`src/rtl/core_seq_pkg.sv`:
```
// Shared types and constants for the core_op_sequencer slice: FSM state
// encoding, the queued command record, and the fixed phase lengths.
package core_seq_pkg;

    localparam int OP_CFG_WIDTH = 41;
    localparam int STATE_WIDTH  = 32;
    localparam int OP_ID_WIDTH  = 4;

    // Cycles spent in each fixed-length phase of an op.
    localparam int CFG_PULSE_CYCLES   = 1;
    localparam int START_PULSE_CYCLES = 1;
    localparam int WAIT_CLR_CYCLES    = 1;

    typedef enum logic [2:0] {
        ST_IDLE,
        ST_CFG,
        ST_START,
        ST_WAIT_CLR,
        ST_BUSY,
        ST_DONE
    } seq_state_e;

    typedef struct packed {
        logic [STATE_WIDTH-1:0]  state;
        logic [OP_CFG_WIDTH-1:0] op_cfg;
        logic [OP_ID_WIDTH-1:0]  id;
    } seq_cmd_t;

    // Length of a fixed-length phase; open-ended states report 1.
    function automatic int phase_len(seq_state_e s);
        case (s)
            ST_CFG:      return CFG_PULSE_CYCLES;
            ST_START:    return START_PULSE_CYCLES;
            ST_WAIT_CLR: return WAIT_CLR_CYCLES;
            default:     return 1;
        endcase
    endfunction

endpackage

```
`src/rtl/core_op_sequencer_if.sv`:
```
// Bundle of the command, core_top and completion signals of the sequencer.
// master = head controller / core side, slave = the sequencer itself.
interface core_op_sequencer_if;
    import core_seq_pkg::*;

    logic                    cmd_vld;
    logic                    cmd_rdy;
    logic [STATE_WIDTH-1:0]  cmd_state;
    logic [OP_CFG_WIDTH-1:0] cmd_op_cfg;
    logic [OP_ID_WIDTH-1:0]  cmd_id;
    logic                    flush;

    logic                    op_cfg_vld;
    logic [OP_CFG_WIDTH-1:0] op_cfg;
    logic [STATE_WIDTH-1:0]  control_state;
    logic                    control_state_update;
    logic                    start;
    logic                    finish;

    logic                    done_vld;
    logic [OP_ID_WIDTH-1:0]  done_id;
    logic                    done_err;
    logic                    busy;

    modport master (
        output cmd_vld, cmd_state, cmd_op_cfg, cmd_id, flush, finish,
        input  cmd_rdy, op_cfg_vld, op_cfg, control_state, control_state_update,
               start, done_vld, done_id, done_err, busy
    );

    modport slave (
        input  cmd_vld, cmd_state, cmd_op_cfg, cmd_id, flush, finish,
        output cmd_rdy, op_cfg_vld, op_cfg, control_state, control_state_update,
               start, done_vld, done_id, done_err, busy
    );

endinterface

```
`src/rtl/core_seq_cmd_fifo.sv`:
```
// Synchronous command FIFO. Flush empties it at the next edge and overrides
// any push or pop in the same cycle. No bypass: a full FIFO refuses pushes.
module core_seq_cmd_fifo
    import core_seq_pkg::*;
#(
    parameter int DEPTH = 4
) (
    input  logic     clk,
    input  logic     rst,
    input  logic     push,
    input  seq_cmd_t wr_data,
    input  logic     pop,
    output seq_cmd_t rd_data,
    input  logic     flush,
    output logic     full,
    output logic     empty
);

    localparam int PTR_W   = $clog2(DEPTH);
    localparam int COUNT_W = PTR_W + 1;

    seq_cmd_t           mem [DEPTH];
    logic [PTR_W-1:0]   wr_ptr;
    logic [PTR_W-1:0]   rd_ptr;
    logic [COUNT_W-1:0] count;
    logic               do_push;
    logic               do_pop;

    assign full    = (count == COUNT_W'(DEPTH));
    assign empty   = (count == '0);
    assign do_push = push && !full && !flush;
    assign do_pop  = pop && !empty && !flush;
    assign rd_data = mem[rd_ptr];

    // Pointer and occupancy bookkeeping; pointers wrap naturally at DEPTH.
    always_ff @(posedge clk) begin
        if (rst || flush) begin
            wr_ptr <= '0;
            rd_ptr <= '0;
            count  <= '0;
        end else begin
            if (do_push) wr_ptr <= wr_ptr + 1'b1;
            if (do_pop)  rd_ptr <= rd_ptr + 1'b1;
            case ({do_push, do_pop})
                2'b10:   count <= count + 1'b1;
                2'b01:   count <= count - 1'b1;
                default: ;
            endcase
        end
    end

    // Entry storage.
    // NOTE: the array is deliberately not reset; occupancy alone says which
    // entries are valid, so the storage stays a plain register file / RAM.
    always_ff @(posedge clk) begin
        if (do_push) mem[wr_ptr] <= wr_data;
    end

endmodule

```
`src/rtl/core_op_sequencer.sv`:
```
// Sequences one core_top through queued ops: load op_cfg, pulse
// control_state_update/start, mask one cycle of stale finish, then wait for
// finish and report completion.
// Optional feature macro: CORE_SEQ_WATCHDOG_EN adds a per-op BUSY watchdog
// that ends a hung op with done_err=1 after TIMEOUT_CYCLES.
module core_op_sequencer
    import core_seq_pkg::*;
#(
    parameter int CMD_FIFO_DEPTH = 4,
    parameter int TIMEOUT_CYCLES = 4096
) (
    input logic                clk,
    input logic                rst,
    core_op_sequencer_if.slave bus
);

    seq_state_e state;
    seq_state_e state_next;
    logic [3:0] phase_cnt;
    logic       phase_done;
    seq_cmd_t   cur;
    seq_cmd_t   head;
    seq_cmd_t   wr_cmd;
    logic       fifo_full;
    logic       fifo_empty;
    logic       pop;
    logic       err_q;
    logic       err_next;
    logic       wd_expired;

    assign wr_cmd = '{state: bus.cmd_state, op_cfg: bus.cmd_op_cfg, id: bus.cmd_id};

    core_seq_cmd_fifo #(.DEPTH(CMD_FIFO_DEPTH)) u_fifo (
        .clk     (clk),
        .rst     (rst),
        .push    (bus.cmd_vld),
        .wr_data (wr_cmd),
        .pop     (pop),
        .rd_data (head),
        .flush   (bus.flush),
        .full    (fifo_full),
        .empty   (fifo_empty)
    );

`ifdef CORE_SEQ_WATCHDOG_EN
    logic [31:0] wd_cnt;

    // Count BUSY cycles, restarting from zero on every entry into BUSY.
    always_ff @(posedge clk) begin
        if (rst || state != ST_BUSY) wd_cnt <= '0;
        else                         wd_cnt <= wd_cnt + 32'd1;
    end

    assign wd_expired = (wd_cnt == 32'(TIMEOUT_CYCLES - 1));
`else
    logic unused_timeout;

    assign wd_expired     = 1'b0;
    assign unused_timeout = (TIMEOUT_CYCLES > 0);
`endif

    assign phase_done        = (int'(phase_cnt) == phase_len(state) - 1);
    assign bus.cmd_rdy       = !fifo_full;
    assign bus.busy          = (state != ST_IDLE) || !fifo_empty;
    assign bus.op_cfg        = cur.op_cfg;
    assign bus.control_state = cur.state;

    // State, phase timer and latched command registers.
    // NOTE: non-blocking assignments so every register samples pre-edge values.
    always_ff @(posedge clk) begin
        if (rst) begin
            state     <= ST_IDLE;
            phase_cnt <= '0;
            cur       <= '0;
            err_q     <= 1'b0;
        end else begin
            state     <= state_next;
            phase_cnt <= (state_next != state) ? '0 : phase_cnt + 1'b1;
            err_q     <= err_next;
            if (pop) cur <= head;
        end
    end

    // Next-state selection and per-state output pulses.
    // NOTE: every output gets a default first so no path infers a latch.
    always_comb begin
        state_next               = state;
        pop                      = 1'b0;
        err_next                 = err_q;
        bus.op_cfg_vld           = 1'b0;
        bus.control_state_update = 1'b0;
        bus.start                = 1'b0;
        bus.done_vld             = 1'b0;
        bus.done_id              = '0;
        bus.done_err             = 1'b0;
        case (state)
            ST_IDLE: begin
                // A flush in this cycle empties the queue, so nothing is taken.
                if (!fifo_empty && !bus.flush) begin
                    pop        = 1'b1;
                    err_next   = 1'b0;
                    state_next = ST_CFG;
                end
            end
            ST_CFG: begin
                bus.op_cfg_vld = 1'b1;
                if (phase_done) state_next = ST_START;
            end
            ST_START: begin
                bus.control_state_update = 1'b1;
                bus.start                = 1'b1;
                if (phase_done) state_next = ST_WAIT_CLR;
            end
            ST_WAIT_CLR: begin
                // finish still reflects the previous op here and is ignored.
                if (phase_done) state_next = ST_BUSY;
            end
            ST_BUSY: begin
                if (bus.finish) begin
                    err_next   = 1'b0;
                    state_next = ST_DONE;
                end else if (wd_expired) begin
                    err_next   = 1'b1;
                    state_next = ST_DONE;
                end
            end
            ST_DONE: begin
                bus.done_vld = 1'b1;
                bus.done_id  = cur.id;
                bus.done_err = err_q;
                state_next   = ST_IDLE;
            end
            default: state_next = ST_IDLE;
        endcase
    end

endmodule

```
`src/flat_wrapper.sv`:
```
// flat-port wrapper written by rule: the top's interface ports become plain ports
module core_op_sequencer_flat import core_seq_pkg::*;
#(
    parameter int CMD_FIFO_DEPTH = 4,
    parameter int TIMEOUT_CYCLES = 4096
)
  (clk, rst, bus_cmd_vld, bus_cmd_state, bus_cmd_op_cfg, bus_cmd_id, bus_flush, bus_finish, bus_cmd_rdy, bus_op_cfg_vld, bus_op_cfg, bus_control_state, bus_control_state_update, bus_start, bus_done_vld, bus_done_id, bus_done_err, bus_busy);
  core_op_sequencer_if bus_i ();
  input logic clk;
  input logic rst;
  input wire logic [$bits(bus_i.cmd_vld)-1:0] bus_cmd_vld;
  input wire logic [$bits(bus_i.cmd_state)-1:0] bus_cmd_state;
  input wire logic [$bits(bus_i.cmd_op_cfg)-1:0] bus_cmd_op_cfg;
  input wire logic [$bits(bus_i.cmd_id)-1:0] bus_cmd_id;
  input wire logic [$bits(bus_i.flush)-1:0] bus_flush;
  input wire logic [$bits(bus_i.finish)-1:0] bus_finish;
  output wire logic [$bits(bus_i.cmd_rdy)-1:0] bus_cmd_rdy;
  output wire logic [$bits(bus_i.op_cfg_vld)-1:0] bus_op_cfg_vld;
  output wire logic [$bits(bus_i.op_cfg)-1:0] bus_op_cfg;
  output wire logic [$bits(bus_i.control_state)-1:0] bus_control_state;
  output wire logic [$bits(bus_i.control_state_update)-1:0] bus_control_state_update;
  output wire logic [$bits(bus_i.start)-1:0] bus_start;
  output wire logic [$bits(bus_i.done_vld)-1:0] bus_done_vld;
  output wire logic [$bits(bus_i.done_id)-1:0] bus_done_id;
  output wire logic [$bits(bus_i.done_err)-1:0] bus_done_err;
  output wire logic [$bits(bus_i.busy)-1:0] bus_busy;
  assign bus_i.cmd_vld = bus_cmd_vld;
  assign bus_i.cmd_state = bus_cmd_state;
  assign bus_i.cmd_op_cfg = bus_cmd_op_cfg;
  assign bus_i.cmd_id = bus_cmd_id;
  assign bus_i.flush = bus_flush;
  assign bus_i.finish = bus_finish;
  assign bus_cmd_rdy = bus_i.cmd_rdy;
  assign bus_op_cfg_vld = bus_i.op_cfg_vld;
  assign bus_op_cfg = bus_i.op_cfg;
  assign bus_control_state = bus_i.control_state;
  assign bus_control_state_update = bus_i.control_state_update;
  assign bus_start = bus_i.start;
  assign bus_done_vld = bus_i.done_vld;
  assign bus_done_id = bus_i.done_id;
  assign bus_done_err = bus_i.done_err;
  assign bus_busy = bus_i.busy;
  core_op_sequencer #(.CMD_FIFO_DEPTH(CMD_FIFO_DEPTH), .TIMEOUT_CYCLES(TIMEOUT_CYCLES)) u_core (.clk(clk), .rst(rst), .bus(bus_i));
endmodule
```
`config.mk`:
```
export PLATFORM = asap7
export DESIGN_NAME = core_op_sequencer_flat
export DESIGN_NICKNAME = d
export VERILOG_FILES = /design/src/rtl/core_seq_pkg.sv /design/src/rtl/core_op_sequencer_if.sv /design/src/rtl/core_seq_cmd_fifo.sv /design/src/rtl/core_op_sequencer.sv /design/src/flat_wrapper.sv
export SDC_FILE = /design/constraint.sdc
export NUM_CORES = 1
export LEC_CHECK = 0
export ABC_AREA = 1
export BUFFER_PORTS_ARGS = -buffer_cell BUFx2_ASAP7_75t_R
export CORE_MARGIN = 1
export CORE_UTILIZATION = 42
export CORNER = WC
export DETAILED_ROUTE_END_ITERATION = 8
export PLACE_DENSITY = 0.61
export RECOVER_POWER = 100
export SETUP_SLACK_MARGIN = 50.0
export SYNTH_ARGS = -nofsm -noshare
export SYNTH_HDL_FRONTEND = slang
export SYNTH_SLANG_ARGS = --single-unit
```
`constraint.sdc`:
```
# times in ps, capacitances in fF
create_clock -name clk -period 400 [get_ports clk]
set_input_delay 40 -clock clk [delete_from_list [all_inputs] [get_ports clk]]
set_output_delay 40 -clock clk [all_outputs]
set_load 5 [all_outputs]
```
# ---- Yosys cells after proc, flatten, opt, wreduce, memory -nomap -nowiden
# Memory sizes are Yosys's and may differ from the RTL's. A register that Yosys moved wholly into a read port is not among the register bits.
# Index checks and enable logic that the tools add are counted.
dict set report totals {
  elab_cells 60
  memories 1
  regBits 15
  in_bits 82
  ram_bits 308
}
dict set report classes {
  mux 19
  n_reduce_logical 18
  n_eq_ne 11
  n_addsub 5
}
# memory depth width read_ports rd_ports_with_merged_regs wr line
set memory_table {}
lappend memory_table {u_core.u_fifo.mem 4 77 1 1 1 core_seq_cmd_fifo.sv:22} ;# seq_cmd_t mem [DEPTH];
# op n
set ops {}
lappend ops {{$logic_not A32 Y1} 1}
lappend ops {{$mux W3} 5}
lappend ops {{$pmux W3 S5} 1}
lappend ops {{$mux W1} 10}
lappend ops {{$eq A3 B3 Y1 const B} 3}
lappend ops {{$eq A3 B2 Y1 const B} 2}
lappend ops {{$logic_not A3 Y1} 2}
lappend ops {{$pmux W3 S2} 1}
lappend ops {{$logic_and A1 B1 Y1} 5}
lappend ops {{$add A2 B1 Y2 const B} 2}
lappend ops {{$add A4 B1 Y4 const B} 1}
lappend ops {{$mux W4} 1}
lappend ops {{$reduce_bool A2 Y1} 2}
lappend ops {{$add A3 B1 Y3 const B} 1}
lappend ops {{$eq A3 B1 Y1 const B} 1}
lappend ops {{$logic_not A1 Y1} 3}
lappend ops {{$ne A3 B3 Y1} 1}
lappend ops {{$reduce_and A3 Y1} 1}
lappend ops {{$reduce_bool A3 Y1} 1}
lappend ops {{$sub A3 B1 Y3 const B} 1}
lappend ops {{$eq A2 B1 Y1 const B} 1}
lappend ops {{$eq A2 B2 Y1 const B} 1}
lappend ops {{$logic_or A1 B1 Y1} 2}
lappend ops {{$ne A2 B1 Y1 const B} 1}
lappend ops {{other kinds (3)} 3}

# ---- Logic depth before layout (Yosys ltp)
# Gate-level depths: netlist (run 1).
dict set report logic_depth {
  ltp_word 9
  mapped_depth 10
  depth_no_buf 8
}

# ---- By module
# Synthesis (run 1) repeated with hierarchy kept, for this count alone.
dict set report unflattened {
  cells_unflattened 1963
  hier_area_um2 254.217
}
# mod n_inst cells_each seq_area_each_um2 area_per_inst_um2
set modules_own_cells {}
lappend modules_own_cells {core_seq_cmd_fifo 1 1492 92.437 197.224}
lappend modules_own_cells {core_op_sequencer 1 471 24.494 56.993}

# ---- Worst setup path after synthesis (run 1)
# No wires, ideal clock.
dict set report synth_timing {
  path_type {register to register}
  from {register u_core.u_fifo.count[0]}
  to {memory u_core.u_fifo.mem[0][16] (netlist bit)}
  arrival_time_ps 394.6
  path_stages_with_launch 9
  synth_period_minus_slack_ps 422.7
  required_ps 371.9
  setup_time_ps 28.1
  path_slack_ps -22.7
  cell_sequence {DFFHQNx1 NAND2x2 OAI21x1 NOR2x2 AND3x1 BUFx6f BUFx12f BUFx12f AO21x2}
}
dict set report synth_via {
  elab_chain_len 6
}
# item line
set synth_lines {}
lappend synth_lines {{start, declared} core_seq_cmd_fifo.sv:25} ;# logic [COUNT_W-1:0] count;
lappend synth_lines {{start signal, assigned} core_seq_cmd_fifo.sv:45} ;# 2'b10: count <= count + 1'b1;
lappend synth_lines {{start signal, assigned} core_seq_cmd_fifo.sv:46} ;# 2'b01: count <= count - 1'b1;
lappend synth_lines {{$eq A3 B3 Y1} core_seq_cmd_fifo.sv:29} ;# assign full = (count == COUNT_W'(DEPTH));
lappend synth_lines {{$logic_not A1 Y1} core_seq_cmd_fifo.sv:31} ;# assign do_push = push && !full && !flush;
lappend synth_lines {{$logic_and A1 B1 Y1 (2 in series)} core_seq_cmd_fifo.sv:31}
lappend synth_lines {{$mux W1} core_seq_cmd_fifo.sv:56} ;# if (do_push) mem[wr_ptr] <= wr_data;
lappend synth_lines {{$mux W1 (not written as such)} core_seq_cmd_fifo.sv:56}
lappend synth_lines {{end, declared} core_seq_cmd_fifo.sv:22}
# Every way passes these cells.

# ---- Worst setup path after layout (run 1)
dict set report layout_timing {
  from {register u_core.u_fifo.count[0]}
  to {output port bus_busy}
}
dict set report layout_via {
  elab_chain_len 3
}
# item line
set layout_lines {}
lappend layout_lines {{$logic_not A3 Y1} core_seq_cmd_fifo.sv:30} ;# assign empty = (count == '0);
lappend layout_lines {{$logic_not A1 Y1} core_op_sequencer.sv:64} ;# assign bus.busy = (state != ST_IDLE) || !fifo_empty;
lappend layout_lines {{$logic_or A1 B1 Y1} core_op_sequencer.sv:64}
lappend layout_lines {{end, declared} flat_wrapper.sv:26} ;# output wire logic [$bits(bus_i.busy)-1:0] bus_busy;
# Every way passes these cells.

==> results of run 1 <==
## layer usage
| metal | part of all wire | up-vias | global-route usage |
|---|---|---|---|
| M3 | 0.48 | 811 | 0.1934 |
| M1 | - | 7240 | - |
| M7 | 0 | - | 0 |
| M6 | 0 | 0 | 0 |
| M2 | 0.43 | 10170 | 0.2426 |
| M5 | 0.018 | 0 | 0.01418 |
| M4 | 0.078 | 123 | 0.01597 |
## synth_stat cells
cell / count / area (um^2)
AO21x1: 243 / 21.26
BUFx4f: 2 / 0.2333
AO21x2: 194 / 19.80
NAND2x1: 116 / 10.15
OR3x1: 16 / 1.400
BUFx5: 3 / 0.3499
AND2x2: 42 / 3.674
NOR2x2: 2 / 0.2916
INVx2: 2 / 0.1166
BUFx12f: 28 / 7.348
OA211x2: 1 / 0.1166
AO32x1: 31 / 3.616
BUFx2: 144 / 10.50
DFFHQNx1: 399 / 116.3
OAI21x1: 5 / 0.5832
BUFx8: 3 / 0.5249
TIELOx1: 1 / 0.04374
BUFx6f: 26 / 3.791
AOI211x1: 1 / 0.1750
BUFx3: 14 / 1.225
INVx1: 92 / 4.024
XOR2x2: 3 / 0.4811
OA21x2: 139 / 14.19
AND3x4: 1 / 0.2041
NOR3x1: 4 / 0.6415
OR2x2: 29 / 2.537
NAND2x2: 2 / 0.2916
AND3x1: 6 / 0.5249
XNOR2x2: 2 / 0.3208
NAND3x1: 3 / 0.4811
NOR2x1: 320 / 27.99
AOI21x1: 85 / 9.914
## registers in the layout, summed over array words and instances, names as in the netlist
name                      count
u_core.u_fifo.rd_ptr          2
u_core.bus.op_cfg            41
u_core.u_fifo.count           3
u_core.u_fifo.wr_ptr          2
u_core.phase_cnt              4
u_core.state                  3
u_core.u_fifo.mem           308
u_core.cur                    4
u_core.bus.control_state     32
## repair_timing
item,in CTS,in global routing
setup buffers,47,17
resized for setup,257,39
pin swaps,7,16
cloned,34,7
hold buffers,239,0
endpoints found under the hold margin,316,0
setup endpoints to repair,399,416
## layout make-up
cell class	instances	area share
clock inverter	8	0.002680
tap	184	0.01644
timing repair buffer	622	0.1978
sequential	399	0.3566
clock buffer	36	0.02770
multi-input combinational	1248	0.3841
timing repair inverter	1	0.0004467
tie	1	0.0001340
inverter	94	0.01403
## layout by cell type (no fill, tap or decap), types with 76 or more instances in the layout
master / netlist / routed
BUFx2: 144 / 436
DFFHQNx1: 399 / 397
NOR2x1: 320 / 246
AO21x1: 243 / 243
AO21x2: 194 / 194
OA21x2: 139 / 139
NAND2x1: 116 / 100
INVx1: 92 / 87
AOI21x1: 85 / 85
NOR2x2: 2 / 76
## logic make-up after synthesis
logic type	count (synthesis)
other	1
DFF	399
and+or+nand+nor	541
AOI/OAI and AO/OA	699
buffers and inverters	314
xor gates and xnor gates	5
## worst reg2reg max path, stage by stage (launching register included)
cell,delay [ps]
DFFHQNx1,80
BUFx2,40
NAND2x2,19
OAI21x1,28
NOR2x2,36
BUFx6f,37
AND3x4,65
BUFx6f,43
BUFx12f,29
NOR2x2,13
AO21x1,35
## per-stage QoR
stage          cell area, um^2  setup WS, ps  setup TNS [ps]
2_1_floorplan            270.9        -19.91           -4310
3_3_place_gp             275.2        -3.958          -38.34
3_5_place_dp             275.2        -8.821          -199.4
4_1_cts                  322.6        -43.47           -3346
5_1_grt                  326.4        -53.90           -8781
6_report                 326.4        -39.12           -4179
## path summary, 6_finish.rpt
kind | start | end | depth (start not counted)
worst max-delay path | u_core.u_fifo.count[0]$_SDFFE_PP0P_ | bus_busy | 5
worst min-delay path | bus_flush | u_core.u_fifo.wr_ptr[0]$_SDFFE_PP0P_ | 5
worst max register to register | u_core.u_fifo.count[1]$_SDFFE_PP0P_ | u_core.u_fifo.mem[3][66]$_DFFE_PP_ | 10
worst min register to register | u_core.bus.op_cfg[18]$_SDFFE_PP0P_ | u_core.bus.op_cfg[18]$_SDFFE_PP0P_ | 2
## report_power, final
group          switching [uW]  internal (uW)
clock network             332            375
registers                74.8           1100
logic                     182            299
==> impl_results.md, run 1 <==
* Vias in the first global route at approximately 17k
* Unrepaired setup endpoints after global routing: yes
* Critical path class: flip-flop to output port
* Area taken by multi-input logic gates at approximately 130 um^2
* I/O pins at approximately 170
* Synth warn at 1
* CTS tree: done
* Power, Total at around 2400 uW
* Worst path cell trace: BUFx3 > AND2x4 > NAND2x2 > OR3x1 > BUFx3
* Share of cells above drive strength 1 at 0.4936
* Fin crit period at approximately 440 ps
* Core Util, Final at 0.5255
* Status: complete, but fails checks
* Worst-Skew Late Latency at roughly 140 ps
* Fin. Hold Viols at 0
* Clock tree buffer depth at 3
* Synthesized-area fraction occupied by adder cells at 0
* Count of state elements after synthesis at ~400
* Critical path's slowest cell: DFFHQNx1
* # port buffers at roughly 160
* Power density cells at between 7000 and 8000 nW/um^2
* Largest net degree at the start of global routing at 41
* Sink Count at ~400
* Mean Syn Cell Area at around 0.13 um^2
* Placed insts at roughly 2.2k
* Die Y at between 20 and 30 um
* Initial DRC Count at roughly 280
* CP Buf/Inv Count at 2
* Total wire length at ~6.0 mm
* M3 WL at between 2 and 3 mm
* Hold Slack at about 17 ps
* Core area at roughly 620 um^2
* Max-slew violation count at 0
* First-pass GRT wire length at roughly 9.1 mm
* M4 Routed Length at ~470 um
* Layout Area Growth over Synthesis at 24.04%
* DRC viols at 0
* Max Clock Skew at 16.14 ps
* Hold Path Class: input pin to flip-flop
* Post-synthesis compound-gate area fraction at 0.2647
* Total inserted antenna cells at 0
* Crit. End Element: output port
* Delay-heaviest family, CP: flip-flops
* Reg-to-reg setup timing slack at -32 ps
* First-pass DRT Iterations at 4
* Max Cap Viol at 0
* Non-Filler Instances at ~2.6k
* Post-synthesis xor/xnor area fraction at 0.003047
* Type of origin of the critical path: flip-flop
* Total gr overflow at 0
* Critical Path Fanout Max at 3
* Synth Net Count at 2041
* Failing checks: setup timing
* Simple-gate share of the synthesized area at 0.1831
* Initial Utilization at 0.4237
* Synthesized area at roughly 260 um^2
* WL M2 at 2.569 mm
* Wire per inst at approximately 2.3 um
* Number of routed nets with antenna violations at 0
* Vias at about 18k
* Arrival @ worst endpoint at about 400 ps
* Part of the Yosys area used for sequential elements at 0.4422
* Largest family of logic cells by synthesized area: compound AO/OA/AOI/OAI gates
* Seq. cell area at between 100 and 150 um^2
* Fillers at 3024
* CP max stage delay at between 90 and 100 ps
* Clk slew on worst S/H paths at roughly 25 ps
* GRT Total Usage at 0.09605
* H-tree Lvls at 1
* Routability-driven placement congestion ratio at 0.5375
* Die span in x at around 27 um
* Top cell by count, worst path: BUFx3
* Cells after synthesis at roughly 2k
* Max-slew headroom at 0.4864
* Critical path required time at between 300 and 400 ps
* Die Area at around 730 um^2
* Post-synthesis cell type count at 32
* Setup WS post-layout at -39.12 ps
* Via density per instance at 7.073
* CTS Buf Count at 24
* NumNets Final at 2473
* Leak at around 5.0 uW
* Worst VDD drop at 3.338 mV
* Fmax at ~2300 MHz
* Row Count at 92
* Fin crit share at 1.098
* Final setup fails at ~340
* Clock tree root buffer cell: BUFx8
* Worst-Margin Slew at between 150 and 200 ps
* DP HPWL at around 3.6 mm
Note: power is estimated with default switching activity, not from simulation.
==> inputs of run 2 (changes only) <==
Settings changed: SETUP_SLACK_MARGIN 50.0 to unset.
==> impl_results.md, run 2 (synthesis gave the netlist of run 1 again) <==
* Critical Path Fanout Max at 14 (was 3)
* NumNets Final at 2390 (was 2473)
* Vias at 17.61k (was 18.34k)
* Fin area at 311.1 um^2 (was 326.4 um^2)
* Area after DPL at 271.8 um^2 (was 275.2 um^2)
* Fin crit period at 422.9 ps (was 439.1 ps)
* Status: complete, but fails checks (unchanged)
* Most frequent cells in the layout: BUFx2 (428), DFFHQNx1 (397), NOR2x1 (258), AO21x1 (243), AO21x2 (194) (was BUFx2 (436), DFFHQNx1 (397), NOR2x1 (246), AO21x1 (243), AO21x2 (194))
* CP startpoint: u_core.u_fifo.count[0]$_SDFFE_PP0P_ (unchanged)
* Hold path start: bus_flush (unchanged)
* First-pass GRT wire length at 8.470 mm (was 9.112 mm)
* Power density cells at 7670 nW/um^2 (was 7266 nW/um^2)
* Via density per instance at 7.016 (was 7.073)
* H-tree Lvls at 1 (unchanged)
* Number of routed nets with antenna violations at 0 (unchanged)
* Fin crit share at 1.057 (was 1.098)
* First-pass DRT Iterations at 4 (unchanged)
* Global Route M2 Usage at 0.2137 (was 0.2426)
* Gr busiest metal: M2 (unchanged)
* Crit. End Element: flip-flop (was output port)
* M3 GRT Util at 0.1813 (was 0.1934)
* Failing checks: setup timing (unchanged)
* Die span in x at 27.03 um (unchanged)
* DRC viols at 0 (unchanged)
* M3 WL at 2.697 mm (was 2.864 mm)
* Total wire length at 5.584 mm (was 6.012 mm)
* Reg2reg path depth at 9 (was 10)
* Leak at 4.459 uW (was 5.020 uW)
* M4 Track Usage GR at 0.01566 (was 0.01597)
* Sink Count at 399 (unchanged)
* Die Y at 27.03 um (unchanged)
* Layout Area Growth over Synthesis at 18.21% (was 24.04%)
* CTS Buf Count at 24 (unchanged)
* Unrepaired setup endpoints after global routing: yes (unchanged)
* Clock tree root buffer cell: BUFx8 (unchanged)
* Worst-Margin Slew at 138.4 ps (was 164.3 ps)
* Vias in the first global route at 16.68k (was 17.24k)
* DP HPWL at 3.505 mm (was 3.574 mm)
* Final setup fails at 326 (was 342)
* Die Area at 730.6 um^2 (unchanged)
* Max FFs per register at 308 (unchanged)
* WL M2 at 2.391 mm (was 2.569 mm)
* Reg-to-reg setup timing slack at -23 ps (was -32 ps)
* Share of cells above drive strength 1 at 0.4647 (was 0.4936)
* Arrival @ worst endpoint at 546 ps (was 399 ps)
* Worst-Skew Late Latency at 137 ps (was 138 ps)
* I/O pins at 166 (unchanged)
* Max Cap Viol at 0 (unchanged)
* Hold Path Depth at 6 (was 5)
* Row Count at 92 (unchanged)
* Max-slew violation count at 0 (unchanged)
* Commonest non-fill, non-tap cell in the layout: BUFx2 (unchanged)
* Fin. Hold Viols at 0 (unchanged)
* Clock tree buffer depth at 3 (unchanged)
* Worst VDD drop at 3.310 mV (was 3.338 mV)
* Worst R2R Start: u_core.u_fifo.count[0]$_SDFFE_PP0P_ (was u_core.u_fifo.count[1]$_SDFFE_PP0P_)
* Power, Total at 2386 uW (was 2371 uW)
* Total inserted antenna cells at 0 (unchanged)
* # port buffers at 164 (unchanged)
* Core area at 621.1 um^2 (unchanged)
* CTS tree: done (unchanged)
* M4 Routed Length at 386 um (was 467 um)
* Wire per inst at 2.225 um (was 2.319 um)
* Total gr overflow at 0 (unchanged)
* Initial Utilization at 0.4237 (unchanged)
* Critical path required time at 523 ps (was 360 ps)
* Type of origin of the critical path: flip-flop (unchanged)
* Critical path class: flip-flop to flip-flop (was flip-flop to output port)
* Largest net degree at the start of global routing at 49 (was 41)
* TNS Setup at -3094 ps (was -4179 ps)
* Initial DRC Count at 256 (was 277)
* Max-slew headroom at 0.5676 (was 0.4864)
* Hold Path Class: input pin to flip-flop (unchanged)
* Place WS at -2.174 ps (was -8.821 ps)
* Routability-driven placement congestion ratio at 0.5423 (was 0.5375)
* Reg with most FFs: u_core.u_fifo.mem (unchanged)
* Clk slew on worst S/H paths at 22 ps (was 25 ps)
* Fmax at 2364 MHz (was 2277 MHz)
* Setup WS post-layout at -22.93 ps (was -39.12 ps)
* Max Clock Skew at 15.62 ps (was 16.14 ps)
* GRT Total Usage at 0.08763 (was 0.09605)
run 2: changes by cell type in the layout (fill, tap and decap cells not counted), moves of 3 or more:
cell / delta
NOR2x1: +12
NAND2x1: +13
AND2x4: -3
BUFx12f: -29
NAND2x2: -13
BUFx6f: -31
AND2x2: +3
BUFx2: -8
NOR2x2: -12
BUFx4f: -4
BUFx3: -12
run 2: layout make-up:
class / instances / area, um^2
clock buffer: 38 / 9.914
clock inverter: 6 / 0.5395
fill: 3059 / 310.0
inverter: 94 / 4.316
multi-input combinational: 1247 / 123.4
sequential: 399 / 116.4
tap: 184 / 5.365
tie: 1 / 0.04374
timing repair buffer: 541 / 51.06
run 2: per-layer routing:
metal,vias up,part of all wire
M7,-,0
M6,0,0
M5,0,0.020
M4,122,0.069
M3,709,0.48
M2,9706,0.43
M1,7072,-
run 2: worst max-delay path: stages, from the launching register on:
cell and delay, ps:
DFFHQNx1 82, BUFx2 41, NAND2x2 22, OAI21x1 26
NOR2x2 38, AND3x4 63, BUFx12f 38, BUFx12f 33
NOR2x1 17, AO21x2 40
run 2: final timing paths:
kind	endpoint
setup / recovery	u_core.u_fifo.mem[0][26]$_DFFE_PP_
setup reg to reg	u_core.u_fifo.mem[0][26]$_DFFE_PP_
hold reg to reg	u_core.bus.op_cfg[16]$_SDFFE_PP0P_
hold / removal	u_core.u_fifo.count[2]$_SDFFE_PP0P_
run 2: where the power goes:
| part | switching [uW] | internal (uW) |
|---|---|---|
| combinational | 175 | 285 |
| sequential | 75.0 | 1100 |
| clock | 331 | 411 |
| total | 581 | 1800 |
run 2: repair_timing:
item,CTS,global route
endpoints found under the setup margin,199,395
gates cloned,1,11
resized for setup,96,59
pin swaps,3,4
setup buffers,19,6
hold buffers,241,0
hold endpoints to repair,324,0
run 2: through the flow:
step	utilization	std cells	hold WS, ps
6_report	0.5008	2510	19.10
5_1_grt	0.5008	2510	10.34
4_1_cts	0.4922	2493	8.445
3_5_place_dp	0.4376	2188	85.78
3_3_place_gp	0.4376	2188	85.48
2_1_floorplan	-	1959	52.72
==> inputs of run 3 (changes only) <==
Settings changed: CORE_UTILIZATION 42 to 52, CTS_CLUSTER_SIZE set to 30, PLACE_DENSITY 0.61 to 0.72.
==> impl_results.md, run 3 (synthesis gave the netlist of run 1 again) <==
* Largest net degree at the start of global routing at 55 (was 49)
* First-pass DRT Iterations at 4 (unchanged)
* Core Util, Final at 0.6438 (was 0.5008)
* First-pass GRT wire length at 8.144 mm (was 8.470 mm)
* Wire per inst at 2.295 um (was 2.225 um)
* Setup crit end: u_core.u_fifo.mem[3][55]$_DFFE_PP_ (was u_core.u_fifo.mem[0][26]$_DFFE_PP_)
* Routability-driven placement congestion ratio at 0.5362 (was 0.5423)
* CP startpoint: u_core.u_fifo.count[0]$_SDFFE_PP0P_ (unchanged)
* Fin crit share at 1.066 (was 1.057)
* Initial Utilization at 0.5227 (was 0.4237)
* Vias at 18.45k (was 17.61k)
* Commonest non-fill, non-tap cell in the layout: BUFx2 (unchanged)
* Total gr overflow at 0 (unchanged)
* Worst-Margin Slew at 140.4 ps (was 138.4 ps)
* Share of cells above drive strength 1 at 0.5080 (was 0.4647)
* Critical path required time at 519 ps (was 523 ps)
* Type of origin of the critical path: flip-flop (unchanged)
* Reg with most FFs: u_core.u_fifo.mem (unchanged)
* Fin area at 324.1 um^2 (was 311.1 um^2)
* GRT Total Usage at 0.1023 (was 0.08763)
* CTS Buf Count at 23 (was 24)
* Core area at 503.4 um^2 (was 621.1 um^2)
* Total inserted antenna cells at 0 (unchanged)
* Hold Path Class: input pin to flip-flop (unchanged)
* Worst VDD drop at 4.279 mV (was 3.310 mV)
* Power, Total at 2425 uW (was 2386 uW)
* Max layer used: M5 (unchanged)
* Leak at 4.892 uW (was 4.459 uW)
* Fillers at 2329 (was 3059)
* Power density cells at 7482 nW/um^2 (was 7670 nW/um^2)
* Number of routed nets with antenna violations at 0 (unchanged)
* M4 Routed Length at 552 um (was 386 um)
* Status: complete, but fails checks (unchanged)
* Clk slew on worst S/H paths at 26 ps (was 22 ps)
* Critical Path Fanout Max at 9 (was 14)
* I/O pins at 166 (unchanged)
* Max Cap Viol at 0 (unchanged)
* Layout Area Growth over Synthesis at 23.17% (was 18.21%)
* DRC viols at 0 (unchanged)
* # port buffers at 164 (unchanged)
* Fmax at 2346 MHz (was 2364 MHz)
* WL M2 at 2.319 mm (was 2.391 mm)
* H-tree Lvls at 1 (unchanged)
* Die Area at 600.0 um^2 (was 730.6 um^2)
* Sink Count at 399 (unchanged)
* Initial DRC Count at 308 (was 256)
* Critical path class: flip-flop to flip-flop (unchanged)
* Die Y at 24.50 um (was 27.03 um)
* Worst-Skew Late Latency at 133 ps (was 137 ps)
* Die span in x at 24.50 um (was 27.03 um)
* Fin crit period at 426.3 ps (was 422.9 ps)
* CTS tree: done (unchanged)
* Arrival @ worst endpoint at 545 ps (was 546 ps)
* Clock tree buffer depth at 3 (unchanged)
* M3 WL at 2.846 mm (was 2.697 mm)
* Max-slew violation count at 0 (unchanged)
* Hold Slack at 4.413 ps (was 19.10 ps)
* Final setup fails at 304 (was 326)
* DP HPWL at 3.339 mm (was 3.505 mm)
* Via density per instance at 7.252 (was 7.016)
* Clock tree root buffer cell: BUFx8 (unchanged)
* Worst R2R Start: u_core.u_fifo.count[0]$_SDFFE_PP0P_ (unchanged)
* Fin. Hold Viols at 0 (unchanged)
* Failing checks: setup timing (unchanged)
* NumNets Final at 2444 (was 2390)
* Reg-to-reg setup timing slack at -26 ps (was -23 ps)
* Setup WS post-layout at -26.34 ps (was -22.93 ps)
* Worst reg2reg path endpoint: u_core.u_fifo.mem[3][55]$_DFFE_PP_ (was u_core.u_fifo.mem[0][26]$_DFFE_PP_)
* TNS Setup at -3408 ps (was -3094 ps)
* Max FFs per register at 308 (unchanged)
* Max-slew headroom at 0.5613 (was 0.5676)
* Unrepaired setup endpoints after global routing: yes (unchanged)
* Area after DPL at 271.2 um^2 (was 271.8 um^2)
* Reg2reg path depth at 10 (was 9)
* Most frequent cells in the layout: BUFx2 (436), DFFHQNx1 (397), AO21x1 (243), AO21x2 (194), NOR2x1 (184) (was BUFx2 (428), DFFHQNx1 (397), NOR2x1 (258), AO21x1 (243), AO21x2 (194))
* Crit. End Element: flip-flop (unchanged)
* Total wire length at 5.839 mm (was 5.584 mm)
* Row Count at 83 (was 92)
* Vias in the first global route at 16.41k (was 16.68k)
* Max Clock Skew at 13.21 ps (was 15.62 ps)
-- run 3: cell count changes in the layout (fill, tap and decap cells not counted), sizes merged --
cell     change
BUF         +54
INV          -3
CKINVDC      +1
-- run 3: per-layer routing --
metal  vias up  GRT usage
M1        7178          -
M6           0          0
M5           0    0.01738
M7           -          0
M2       10150     0.2541
M4         127    0.01849
M3        1000     0.2078
-- run 3: per-stage QoR --
stage / worst slack (ps) / std cells
4_1_cts: -38.40 / 2448
6_report: -26.34 / 2544
3_5_place_dp: -2.257 / 2168
5_1_grt: -37.94 / 2544
3_3_place_gp: 0.9583 / 2168
2_1_floorplan: -20.92 / 1959
-- run 3: worst min path at each step --
| stage | depth (start not counted) | from | slack, ps | to |
|---|---|---|---|---|
| 2_1_floorplan | 1 | bus_cmd_op_cfg[12] | 53 | u_core.u_fifo.mem[3][16]$_DFFE_PP_ |
| 3_3_place_gp | 2 | bus_cmd_op_cfg[27] | 85 | u_core.u_fifo.mem[3][31]$_DFFE_PP_ |
| 3_5_place_dp | 2 | bus_cmd_op_cfg[27] | 85 | u_core.u_fifo.mem[3][31]$_DFFE_PP_ |
| 4_1_cts | 4 | bus_cmd_op_cfg[33] | 0.02 | u_core.u_fifo.mem[3][37]$_DFFE_PP_ |
| 5_1_grt | 4 | bus_cmd_op_cfg[40] | -0.3 | u_core.u_fifo.mem[3][44]$_DFFE_PP_ |
| 6_report | 4 | bus_cmd_state[14] | 4 | u_core.u_fifo.mem[3][59]$_DFFE_PP_ |
-- run 3: timing repair --
item                                   CTS  global route
setup endpoints to repair              153           311
setup buffers                           19            37
cloned                                   0            50
endpoints found under the hold margin  326             9
gates resized for setup                 54           259
hold buffers                           220             9
pin swaps                                4            28
-- run 3: worst max-delay path: stages, from the launching register on --
cell      delay, ps
DFFHQNx1         83
BUFx3            38
NAND2x2          20
OAI21x1          24
NOR2x2           36
BUFx3            37
AND3x4           55
BUFx3            37
BUFx6f           30
NOR2x2           15
AO21x1           35
-- run 3: power by group --
group / total (uW) / switching (uW) / leakage, uW / internal (uW)
combinational: 493 / 183 / 3.44 / 306
clock: 741 / 331 / 0.220 / 410
sequential: 1190 / 86.2 / 1.23 / 1100
-- run 3: cell type report --
class                      instances  area (um^2)  share of cell area
multi-input combinational       1247        127.9              0.3947
sequential                       399        116.4              0.3591
timing repair buffer             595        59.97              0.1850
clock buffer                      38        9.871             0.03045
tap                              166        4.841             0.01493
inverter                          94        4.359             0.01345
clock inverter                     3       0.6561            0.002024
timing repair inverter             1      0.05832           0.0001799
tie                                1      0.04374           0.0001350
